[config.mk]
export PLATFORM = ihp-sg13g2
export DESIGN_NAME = ex_issue_stage
export DESIGN_NICKNAME = d
export VERILOG_FILES = /design/src/rtl/alu_pkg.sv /design/src/rtl/fwd_mux.sv /design/src/rtl/ex_issue_stage.sv
export SDC_FILE = /design/constraint.sdc
export NUM_CORES = 1
export LEC_CHECK = 0
export BUFFER_PORTS_ARGS = -buffer_cell sg13g2_buf_2
export CAP_MARGIN = 0
export CORE_ASPECT_RATIO = 0.6
export CORE_MARGIN = 17
export CORE_UTILIZATION = 50
export DETAILED_ROUTE_END_ITERATION = 7
export PLACE_DENSITY = 0.79
export SYNTH_ARGS = -nofsm -noshare
export SYNTH_HDL_FRONTEND = slang
export SYNTH_SLANG_ARGS = --single-unit
[constraint.sdc]
create_clock -name CLK -period 1.56 [get_ports CLK]
set_clock_uncertainty 0.05 [all_clocks]
set_input_delay 0.078 -clock CLK [delete_from_list [all_inputs] [get_ports CLK]]
set_output_delay 0.078 -clock CLK [all_outputs]
set_load 0.01 [all_outputs]
[src/rtl/alu_pkg.sv]
// Shared ALU definitions: opcode encodings, operand-select constants,
// issue-stage FSM states and the per-opcode EX occupancy function.
package alu_pkg;

   localparam int unsigned ALU_SEL_W  = 5;
   localparam int unsigned REG_ADDR_W = 5;

   localparam logic [ALU_SEL_W-1:0] ALU_ADD    = 5'd0;
   localparam logic [ALU_SEL_W-1:0] ALU_SUB    = 5'd1;
   localparam logic [ALU_SEL_W-1:0] ALU_SLL    = 5'd2;
   localparam logic [ALU_SEL_W-1:0] ALU_SRL    = 5'd3;
   localparam logic [ALU_SEL_W-1:0] ALU_SRA    = 5'd4;
   localparam logic [ALU_SEL_W-1:0] ALU_AND    = 5'd5;
   localparam logic [ALU_SEL_W-1:0] ALU_OR     = 5'd6;
   localparam logic [ALU_SEL_W-1:0] ALU_XOR    = 5'd7;
   localparam logic [ALU_SEL_W-1:0] ALU_MUL    = 5'd8;
   localparam logic [ALU_SEL_W-1:0] ALU_MULH   = 5'd9;
   localparam logic [ALU_SEL_W-1:0] ALU_MULHU  = 5'd10;
   localparam logic [ALU_SEL_W-1:0] ALU_MULHSU = 5'd11;
   localparam logic [ALU_SEL_W-1:0] ALU_DIV    = 5'd12;
   localparam logic [ALU_SEL_W-1:0] ALU_DIVU   = 5'd13;
   localparam logic [ALU_SEL_W-1:0] ALU_REM    = 5'd14;
   localparam logic [ALU_SEL_W-1:0] ALU_REMU   = 5'd15;
   localparam logic [ALU_SEL_W-1:0] ALU_SLT    = 5'd16;
   localparam logic [ALU_SEL_W-1:0] ALU_SLTU   = 5'd17;

   localparam logic OP1_RS1 = 1'b0;
   localparam logic OP1_PC  = 1'b1;
   localparam logic OP2_RS2 = 1'b0;
   localparam logic OP2_IMM = 1'b1;

   typedef enum logic [1:0] {
      ST_EMPTY  = 2'd0,
      ST_SETTLE = 2'd1,
      ST_DONE   = 2'd2
   } issue_state_e;

   // Cycles an opcode occupies EX before its ALU result may be sampled.
   function automatic int unsigned alu_latency(input logic [ALU_SEL_W-1:0] select,
                                               input int unsigned mul_cycles,
                                               input int unsigned div_cycles);
      if (select >= ALU_MUL && select <= ALU_MULHSU) return mul_cycles;
      if (select >= ALU_DIV && select <= ALU_REMU)   return div_cycles;
      return 1;
   endfunction

endpackage

[src/rtl/fwd_mux.sv]
// Per-operand forwarding priority: EX/MEM over MEM/WB over register file.
// x0 is never forwarded.
// Ports: rs_addr/rf_data (source operand), exmem_* and memwb_* (forwarding
// sources), fwd_data_c (combinational forwarded value).
module fwd_mux
   import alu_pkg::*;
#(
   parameter int unsigned XLEN = 32
) (
   input  logic [REG_ADDR_W-1:0] rs_addr,
   input  logic [XLEN-1:0]       rf_data,
   input  logic [REG_ADDR_W-1:0] exmem_rd_addr,
   input  logic                  exmem_reg_write,
   input  logic [XLEN-1:0]       exmem_result,
   input  logic [REG_ADDR_W-1:0] memwb_rd_addr,
   input  logic                  memwb_reg_write,
   input  logic [XLEN-1:0]       memwb_result,
   output logic [XLEN-1:0]       fwd_data_c
);

   // Youngest in-flight producer wins.
   always_comb begin
      fwd_data_c = rf_data;
      if (rs_addr != '0) begin
         if (exmem_reg_write && (exmem_rd_addr == rs_addr)) begin
            fwd_data_c = exmem_result;
         end else if (memwb_reg_write && (memwb_rd_addr == rs_addr)) begin
            fwd_data_c = memwb_result;
         end
      end
   end

endmodule

[src/rtl/ex_issue_stage.sv]
// ID/EX pipeline register and operand issue for the RV32IM ALU.
// Forwards rs1/rs2, selects operands and registers DATA1/DATA2/SELECT.
// MUL/DIV opcodes are held in EX for MUL_CYCLES/DIV_CYCLES cycles while
// decode is back-pressured through ID_READY.
// Ports: CLK/RESET (async active-low); ID_* decode instruction and handshake;
// EXMEM_*/MEMWB_* forwarding sources; STALL_IN/FLUSH control; DATA1, DATA2,
// SELECT to the ALU; EX_* registered stage state.
module ex_issue_stage
   import alu_pkg::*;
#(
   parameter int unsigned XLEN       = 32,
   parameter int unsigned MUL_CYCLES = 2,
   parameter int unsigned DIV_CYCLES = 4,
   parameter int unsigned CNT_W      = 3
) (
   input  logic                  CLK,
   input  logic                  RESET,
   input  logic                  ID_VALID,
   output logic                  ID_READY,
   input  logic [XLEN-1:0]       ID_PC,
   input  logic [XLEN-1:0]       ID_RS1_DATA,
   input  logic [XLEN-1:0]       ID_RS2_DATA,
   input  logic [REG_ADDR_W-1:0] ID_RS1_ADDR,
   input  logic [REG_ADDR_W-1:0] ID_RS2_ADDR,
   input  logic [REG_ADDR_W-1:0] ID_RD_ADDR,
   input  logic [XLEN-1:0]       ID_IMM,
   input  logic [ALU_SEL_W-1:0]  ID_ALU_SELECT,
   input  logic                  ID_OP1_SEL,
   input  logic                  ID_OP2_SEL,
   input  logic                  ID_REG_WRITE,
   input  logic [REG_ADDR_W-1:0] EXMEM_RD_ADDR,
   input  logic                  EXMEM_REG_WRITE,
   input  logic [XLEN-1:0]       EXMEM_RESULT,
   input  logic [REG_ADDR_W-1:0] MEMWB_RD_ADDR,
   input  logic                  MEMWB_REG_WRITE,
   input  logic [XLEN-1:0]       MEMWB_RESULT,
   input  logic                  STALL_IN,
   input  logic                  FLUSH,
   output logic [XLEN-1:0]       DATA1,
   output logic [XLEN-1:0]       DATA2,
   output logic [ALU_SEL_W-1:0]  SELECT,
   output logic                  EX_VALID,
   output logic                  EX_RESULT_VALID,
   output logic [XLEN-1:0]       EX_PC,
   output logic [XLEN-1:0]       EX_RS2_FWD,
   output logic [REG_ADDR_W-1:0] EX_RD_ADDR,
   output logic                  EX_REG_WRITE
);

   issue_state_e     state_q, state_n;
   logic [CNT_W-1:0] cnt_q, cnt_n;
   logic [CNT_W-1:0] lat_m1_c;
   logic             capture;
   logic             valid_n;
   logic             advance;
   logic [XLEN-1:0]  fwd_rs1_c, fwd_rs2_c;

   fwd_mux #(.XLEN(XLEN)) u_fwd_rs1 (
      .rs_addr         (ID_RS1_ADDR),
      .rf_data         (ID_RS1_DATA),
      .exmem_rd_addr   (EXMEM_RD_ADDR),
      .exmem_reg_write (EXMEM_REG_WRITE),
      .exmem_result    (EXMEM_RESULT),
      .memwb_rd_addr   (MEMWB_RD_ADDR),
      .memwb_reg_write (MEMWB_REG_WRITE),
      .memwb_result    (MEMWB_RESULT),
      .fwd_data_c      (fwd_rs1_c)
   );

   fwd_mux #(.XLEN(XLEN)) u_fwd_rs2 (
      .rs_addr         (ID_RS2_ADDR),
      .rf_data         (ID_RS2_DATA),
      .exmem_rd_addr   (EXMEM_RD_ADDR),
      .exmem_reg_write (EXMEM_REG_WRITE),
      .exmem_result    (EXMEM_RESULT),
      .memwb_rd_addr   (MEMWB_RD_ADDR),
      .memwb_reg_write (MEMWB_REG_WRITE),
      .memwb_result    (MEMWB_RESULT),
      .fwd_data_c      (fwd_rs2_c)
   );

   // Handshake is combinational so decode sees the hold in the same cycle.
   assign advance  = !STALL_IN && (cnt_q == '0);
   assign ID_READY = advance && !FLUSH;
   assign lat_m1_c = CNT_W'(alu_latency(ID_ALU_SELECT, MUL_CYCLES, DIV_CYCLES) - 1);

   // State register.
   always_ff @(posedge CLK or negedge RESET) begin
      if (!RESET) begin
         state_q <= ST_EMPTY;
         cnt_q   <= '0;
      end else begin
         state_q <= state_n;
         cnt_q   <= cnt_n;
      end
   end

   // Next state: flush beats countdown, countdown ignores STALL_IN.
   always_comb begin
      state_n = state_q;
      cnt_n   = cnt_q;
      valid_n = EX_VALID;
      capture = 1'b0;
      if (FLUSH) begin
         state_n = ST_EMPTY;
         cnt_n   = '0;
         valid_n = 1'b0;
      end else begin
         unique case (state_q)
            ST_SETTLE: begin
               cnt_n = cnt_q - CNT_W'(1);
               if (cnt_q == CNT_W'(1)) state_n = ST_DONE;
            end
            default: begin
               if (!STALL_IN) begin
                  if (ID_VALID) begin
                     capture = 1'b1;
                     valid_n = 1'b1;
                     cnt_n   = lat_m1_c;
                     state_n = (lat_m1_c == '0) ? ST_DONE : ST_SETTLE;
                  end else begin
                     valid_n = 1'b0;
                     state_n = ST_EMPTY;
                  end
               end
            end
         endcase
      end
   end

   // EX payload; data fields only move on capture.
   always_ff @(posedge CLK or negedge RESET) begin
      if (!RESET) begin
         EX_VALID        <= 1'b0;
         EX_RESULT_VALID <= 1'b0;
         DATA1           <= '0;
         DATA2           <= '0;
         SELECT          <= '0;
         EX_PC           <= '0;
         EX_RS2_FWD      <= '0;
         EX_RD_ADDR      <= '0;
         EX_REG_WRITE    <= 1'b0;
      end else begin
         EX_VALID        <= valid_n;
         EX_RESULT_VALID <= valid_n && (cnt_n == '0);
         if (capture) begin
            DATA1        <= (ID_OP1_SEL == OP1_PC)  ? ID_PC  : fwd_rs1_c;
            DATA2        <= (ID_OP2_SEL == OP2_IMM) ? ID_IMM : fwd_rs2_c;
            SELECT       <= ID_ALU_SELECT;
            EX_PC        <= ID_PC;
            EX_RS2_FWD   <= fwd_rs2_c;
            EX_RD_ADDR   <= ID_RD_ADDR;
            EX_REG_WRITE <= ID_REG_WRITE;
         end
      end
   end

endmodule

==> results.md, run 1 <==
| Step | Result | Reported |
| --- | --- | --- |
| detailed routing | Average wire length per cell after detail routing | 37.1 um |
| run status | Failing checks | negative hold slack, max-fanout violations |
| power and ir drop | Power density over cell area | 552 nW/um^2 |
| finish | Fraction of layout instances using a drive strength above 1 | 31.3% |
| power and ir drop | IR Drop Worst-Case VDD | 8.88 mV |
| yosys | Synthesis Warnings | 1 |
| clock tree | Clock slew at reported path FFs | 0.03 ns |
| sta | Max Clk Rate | 653 MHz |
| worst setup path | Category of the worst setup path capture point | register |
| sta | Max-slew headroom | 85.9% |
| clock tree | Latest clock arrival within the worst-skew pair | 0.37 ns |
| grt | Wire length of the first global-routing pass | 84,400 um |
| placement | Placer's final routability congestion estimate | 0.595 |
| detailed routing | Count of unresolved DRC violations after routing | 0 |
| sta | Final setup violation count | 0 |
| finish | Diode count | 0 |
| grt | Maximum number of pins on one net before global-route repair | 17 |
| die | Number of core rows | 34 |
| worst hold path | Kind of path behind the tightest hold check | in2reg |
| detailed routing | Detailed Routing Iterations Pass 1 | 5 |
| die | Width of the die | 257 um |
| run | Max-cap check violation count | 0 |
| finish | End-of-flow core utilization | 82.8% |
| detailed routing | Antenna Nets Post-Route | 0 |
| worst setup path | Worst-path maximum fanout | 8 |
| yosys | Post-synthesis instance area | 14,900 um^2 |
| run status | Run status | finished, violations left |
| power and ir drop | Power after layout | 13.1 mW |
| detailed routing | Vias per cell | 6.46 |
| die | Core box area | 28,600 um^2 |
| clock tree | Clock tree sinks | 146 |
| yosys | Synthesized net count | 1,106 |
| grt | Total overflow reported by the global router | 0 |
| sta | Final number of hold-violating endpoints | 1 |
| sta | WHS | -0.00913 ns |
| sta | Number of max-fanout violations in the final report | 1 |
| yosys | Share of the yosys chip area belonging to registers | 48.1% |
| clock tree | Cts bufs inserted | 49 |
| grt | Number of antenna violations at the first check in global routing | 0 |
| sta | Max Transition Viols Final | 0 |
| worst setup path | Critical path start-end classification | in2reg |
| die | # IOs | 374 |
| worst setup path | CP startpoint kind | input port |
| clock tree | CTS tree | done |
| clock tree | Maximum number of buffers from clock root to sink | 3 |
| die | Die area | 43,000 um^2 |
| placement | Port-buffer cells | 373 |
| grt | Global-route usage over all layers | 17.5% |
| yosys | Most common flop cell mapped by yosys | sg13g2_dfrbpq_1 |
| sta | Worst setup slack after layout | 0.0297 ns |
| yosys | Number of library cell types mapped by synthesis | 33 |
| sta | Min cycle time layout | 1.53 ns |
| yosys | Flops & latches, synth | 146 |
| placement | Setup slack at placement | -0.00482 ns |
| worst setup path | Data required time at the worst endpoint | 1.75 ns |
| yosys | Number of standard cells after synthesis | 874 |
| die | Floorplan die height | 168 um |
| detailed routing | Overall routed net length | 59,100 um |
| die | Num tapcells | 0 |
| detailed routing | DR vias | 10,300 |
| sta | Worst-margin pin slew | 0.354 ns |
| worst setup path | Signal arrival time at the worst endpoint | 1.72 ns |
| die | Effective utilization at floorplan | 52.1% |
| yosys | Avg Cell Area, Syn | 17.0 um^2 |
| sta | Total negative slack for setup checks | 0 ns |
| placement | DP Wirelength | 39,500 um |
| finish | Syn-to-layout area delta | 58.9% |
| power and ir drop | Leakage | 573 nW |
| clock tree | Root Buffer | sg13g2_buf_8 |
| detailed routing | DRC violation total after the first TritonRoute iteration | 909 |
| sta | Tcrit/Tclk final | 98.1% |
| clock tree | H-tree levels | 5 |
| grt | Number of global-route vias before repair | 10,244 |
| finish | Final nets | 1,814 |
==> cell type report <==
cell class,count,area (um^2)
clock buffers,49,1500
clock inverters,14,76.2
fillers,969,4910
inverters,54,294
multi-input cells,602,6540
flip-flops and latches,146,7150
repair buffers,729,8090
==> state kept, by name, summed over array words and instances (netlist names) <==
| signal | cells |
|---|---|
| cnt_q | 3 |
| EX_RS2_FWD | 32 |
| state_q | 2 |
| EX_PC | 32 |
| EX_REG_WRITE | 1 |
| DATA2 | 32 |
| EX_RD_ADDR | 5 |
| SELECT | 5 |
| DATA1 | 32 |
| EX_VALID | 1 |
| EX_RESULT_VALID | 1 |
==> per-stage QoR <==
step,cells,instance area (um^2)
floorplan,874,14900
global placement,1328,18700
detailed placement,1330,18700
CTS,1590,23500
global route,1594,23700
finish,1594,23700
==> logic make-up after synthesis <==
| family | synth area share, % |
|---|---|
| AO/OA/AOI/OAI | 18.7 |
| AND/OR/NAND/NOR | 15.1 |
| flip-flops | 48.1 |
| buffers and inverters | 8.08 |
| multiplexers | 8.29 |
| XOR/XNOR | 1.85 |
==> worst max-delay path: stages <==
cell,delay [ns]
sg13g2_dlygate4sd3_1,0.36
sg13g2_buf_2,0.11
sg13g2_or2_1,0.16
sg13g2_nor3_2,0.16
sg13g2_buf_8,0.12
sg13g2_buf_2,0.09
sg13g2_buf_4,0.13
sg13g2_buf_1,0.15
sg13g2_buf_2,0.18
sg13g2_mux2_1,0.18
==> cell usage after synthesis (5+ instances only) <==
cell	count	area, um^2
sg13g2_dfrbpq_1	146	7150
sg13g2_xnor2_1	6	87.1
sg13g2_o21ai_1	169	1530
sg13g2_and3_1	55	699
sg13g2_a22oi_1	18	195
sg13g2_a21oi_1	91	826
sg13g2_buf_2	22	200
sg13g2_nand2_1	55	399
sg13g2_buf_1	25	181
sg13g2_nor2_2	22	240
sg13g2_nor2_1	19	138
sg13g2_nand3b_1	11	140
sg13g2_mux2_1	68	1230
sg13g2_xor2_1	13	189
sg13g2_buf_4	14	203
sg13g2_nand2b_1	30	272
sg13g2_inv_1	54	294
sg13g2_buf_8	8	189
sg13g2_a221oi_1	11	160
sg13g2_nor4_1	5	54.4
==> power by group <==
part	internal [mW]	total, mW	switching, mW
logic	1.16	2.27	1.11
registers	5.93	6.24	0.311
clock network	3.07	4.56	1.49
==> routing by layer <==
metal   up-vias  routed length [um]  GRT usage, %
Metal1     4606                   -             -
Metal2     4891               27700          42.8
Metal3      793               25100          26.6
Metal4       10                6210          2.66
Metal5        -                  49       0.00807
==> cells in the final DEF, fill, tap and decap left out, types with 44 or more instances in the layout <==
master | synthesis | final
sg13g2_a21oi_1 | 91 | 91
sg13g2_o21ai_1 | 169 | 169
sg13g2_dlygate4sd3_1 | 0 | 199
sg13g2_buf_1 | 25 | 113
sg13g2_buf_2 | 22 | 398
sg13g2_inv_1 | 54 | 68
sg13g2_dfrbpq_1 | 146 | 146
sg13g2_buf_8 | 8 | 44
sg13g2_nand2_1 | 55 | 55
sg13g2_mux2_1 | 68 | 68
sg13g2_and3_1 | 55 | 55
==> timing repair <==
action,in CTS,in global routing
endpoints found under the hold margin,144,2
hold buffers,197,2
setup buffers,0,2
resized for setup,0,13
setup endpoints to repair,0,66
==> final timing paths <==
kind,start,to,slack (ns),cells after the start
max reg2reg,state_q[0],EX_VALID,0.06,6
min in group asynchronous,RESET,EX_RS2_FWD[27],0.06,2
max,STALL_IN,SELECT[1],0.03,10
min reg2reg,EX_RS2_FWD[19],EX_RS2_FWD[19],0.23,2
max in group asynchronous,RESET,DATA1[0],0.92,3
min,EXMEM_RESULT[13],DATA1[13],-0.009,5
(Power assumes the default switching activity.)
==> run 2, diff against run 1 <==
- clock period: 1.56 -> 1.7 ns (I/O delays scaled with it)
==> results.md, run 2 (synthesized netlist as in run 1, its figures left out) <==
| Step | Result | Reported |
| --- | --- | --- |
| die | Number of core rows | 34 |
| die | Num tapcells | 0 |
| worst setup path | CP startpoint kind | input port |
| sta | Min cycle time layout | 1.66 ns |
| clock tree | Clock tree sinks | 146 |
| die | # IOs | 374 |
| grt | Grt Metal3 use | 26.2% |
| clock tree | Maximum number of buffers from clock root to sink | 3 |
| run status | Run status | finished, violations left |
| placement | Area of placed instances | 18,500 um^2 |
| detailed routing | Antenna Nets Post-Route | 0 |
| worst setup path | Worst reg2reg path depth | 8 |
| sta | Tcrit/Tclk final | 97.4% |
| grt | Wire length of the first global-routing pass | 82,500 um |
| placement | Placed Cells incl. Taps | 1,304 |
| detailed routing | DR vias | 10,168 |
| detailed routing | DRC violation total after the first TritonRoute iteration | 917 |
| clock tree | CTS tree | done |
| sta | Total negative slack for setup checks | 0 ns |
| grt | Global-route usage over all layers | 17.2% |
| grt | Metal4 track demand over resource | 2.45% |
| worst setup path | Critical path start-end classification | in2reg |
| sta | Final number of hold-violating endpoints | 0 |
| finish | Final nets | 1,792 |
| worst hold path | Kind of path behind the tightest hold check | in2reg |
| placement | DP Wirelength | 38,900 um |
| finish | Diode count | 0 |
| clock tree | Root Buffer | sg13g2_buf_8 |
| grt | Total overflow reported by the global router | 0 |
| clock tree | Latest clock arrival within the worst-skew pair | 0.37 ns |
| clock tree | Cts bufs inserted | 49 |
| die | Die area | 43,000 um^2 |
| sta | Worst-margin pin slew | 0.382 ns |
| grt | Maximum number of pins on one net before global-route repair | 17 |
| run status | Failing checks | max-fanout violations |
| die | Width of the die | 257 um |
| sta | Max-slew headroom | 84.8% |
| detailed routing | Metal2 Wirelength | 27,400 um |
| clock tree | Clock slew at reported path FFs | 0.03 ns |
| power and ir drop | Power density over cell area | 510 nW/um^2 |
| grt | GR Util Metal2 | 42.1% |
| finish | Cell Count, Final, Fillers Out | 1,572 |
| worst hold path | Hold_sp | EXMEM_RESULT[8] |
| sta | Max Transition Viols Final | 0 |
| finish | Fraction of layout instances using a drive strength above 1 | 31.4% |
| finish | Most frequent cells in the layout | 396 x sg13g2_buf_2, 200 x sg13g2_dlygate4sd3_1, 169 x sg13g2_o21ai_1 |
| placement | Setup slack at placement | 0.125 ns |
| detailed routing | Average wire length per cell after detail routing | 36.8 um |
| sta | Final setup violation count | 0 |
| grt | Number of antenna violations at the first check in global routing | 0 |
| detailed routing | Detailed Routing Iterations Pass 1 | 5 |
| detailed routing | Overall routed net length | 57,800 um |
| die | Core box area | 28,600 um^2 |
| placement | Port-buffer cells | 373 |
| worst setup path | Worst setup path startpoint | FLUSH |
| detailed routing | Count of unresolved DRC violations after routing | 0 |
| sta | Worst setup slack after layout | 0.0449 ns |
| finish | Most frequent standard cell in the layout excluding fill and tap cells | sg13g2_buf_2 |
| detailed routing | DR WL Metal4 | 5790 um |
| worst setup path | Category of the worst setup path capture point | register |
| detailed routing | Vias per cell | 6.47 |
| finish | Final design area excluding fillers | 23,400 um^2 |
| finish | End-of-flow core utilization | 82.0% |
| finish | Syn-to-layout area delta | 57.4% |
| worst setup path | Signal arrival time at the worst endpoint | 1.85 ns |
| worst setup path | Data required time at the worst endpoint | 1.90 ns |
| die | Effective utilization at floorplan | 52.1% |
| grt | Layer carrying the most global-route usage | Metal2 |
| worst setup path | Worst-path maximum fanout | 8 |
| run | Max-cap check violation count | 0 |
| clock tree | H-tree levels | 5 |
| sta | Number of max-fanout violations in the final report | 1 |
| die | Floorplan die height | 168 um |
| placement | Placer's final routability congestion estimate | 0.605 |
| sta | Max Clk Rate | 604 MHz |
| grt | Number of global-route vias before repair | 10,023 |
| power and ir drop | Leakage | 584 nW |
| detailed routing | Routed wire length on Metal3 | 24,500 um |
| power and ir drop | IR Drop Worst-Case VDD | 4.44 mV |
| worst setup path | Launch point of the worst reg-to-reg path | state_q[0] |
| worst hold path | Worst Hold Depth | 5 |
run 2: changes by cell type in the layout (fill, tap and decap cells not counted), sizes merged:
| cell | delta |
|---|---|
| dlygate4sd3 | +1 |
| buf | -23 |
run 2: critical path, stage by stage:
cell and delay, ns:
sg13g2_dlygate4sd3_1 0.37, sg13g2_buf_4 0.10, sg13g2_or2_1 0.14, sg13g2_nor3_2 0.13, sg13g2_buf_2 0.18, sg13g2_nand2b_2 0.17
sg13g2_buf_1 0.19, sg13g2_o21ai_1 0.11, sg13g2_dlygate4sd3_1 0.38
run 2: repair_timing:
action / 4_1_cts / 5_1_grt
gates resized for setup: 0 / 7
endpoints found under the hold margin: 146 / 0
setup buffers: 0 / 5
hold buffers: 201 / 0
setup endpoints to repair: 0 / 20
run 2: final timing paths:
path | to | slack, ns
max | DATA2[13] | 0.04
min | DATA1[8] | 0.02
max reg2reg | DATA1[18] | 0.08
min reg2reg | EX_RS2_FWD[14] | 0.23
max in group asynchronous | EX_RD_ADDR[3] | 0.72
min in group asynchronous | EX_RS2_FWD[25] | 0.30
run 2: cell type report:
type                            count  area [um^2]
Clock buffer                       49         1500
Fill cell                         975         5130
Sequential cell                   146         7150
Multi-Input combinational cell    602         6540
Clock inverter                     14         76.2
Inverter                           54          294
Timing Repair Buffer              707         7860
run 2: report_power, final:
| part | total (mW) | internal, mW | switching [mW] |
|---|---|---|---|
| logic | 2.07 | 1.06 | 1.01 |
| clock network | 4.15 | 2.81 | 1.34 |
| registers | 5.72 | 5.44 | 0.282 |
run 2: metal layers:
layer / vias up / part of all wire, %
Metal5: - / 0.12
Metal2: 4860 / 47
Metal4: 14 / 10
Metal3: 739 / 42
Metal1: 4555 / -
run 2: stage by stage:
| step | hold slack [ns] | power, mW |
|---|---|---|
| 6_report | 0.0153 | 11.9 |
| 5_1_grt | 0.0247 | 12.3 |
| 2_1_floorplan | 0.132 | 6.34 |
| 4_1_cts | 0.000658 | 11.7 |
| 3_3_place_gp | 0.217 | 7.34 |
| 3_5_place_dp | 0.221 | 7.37 |
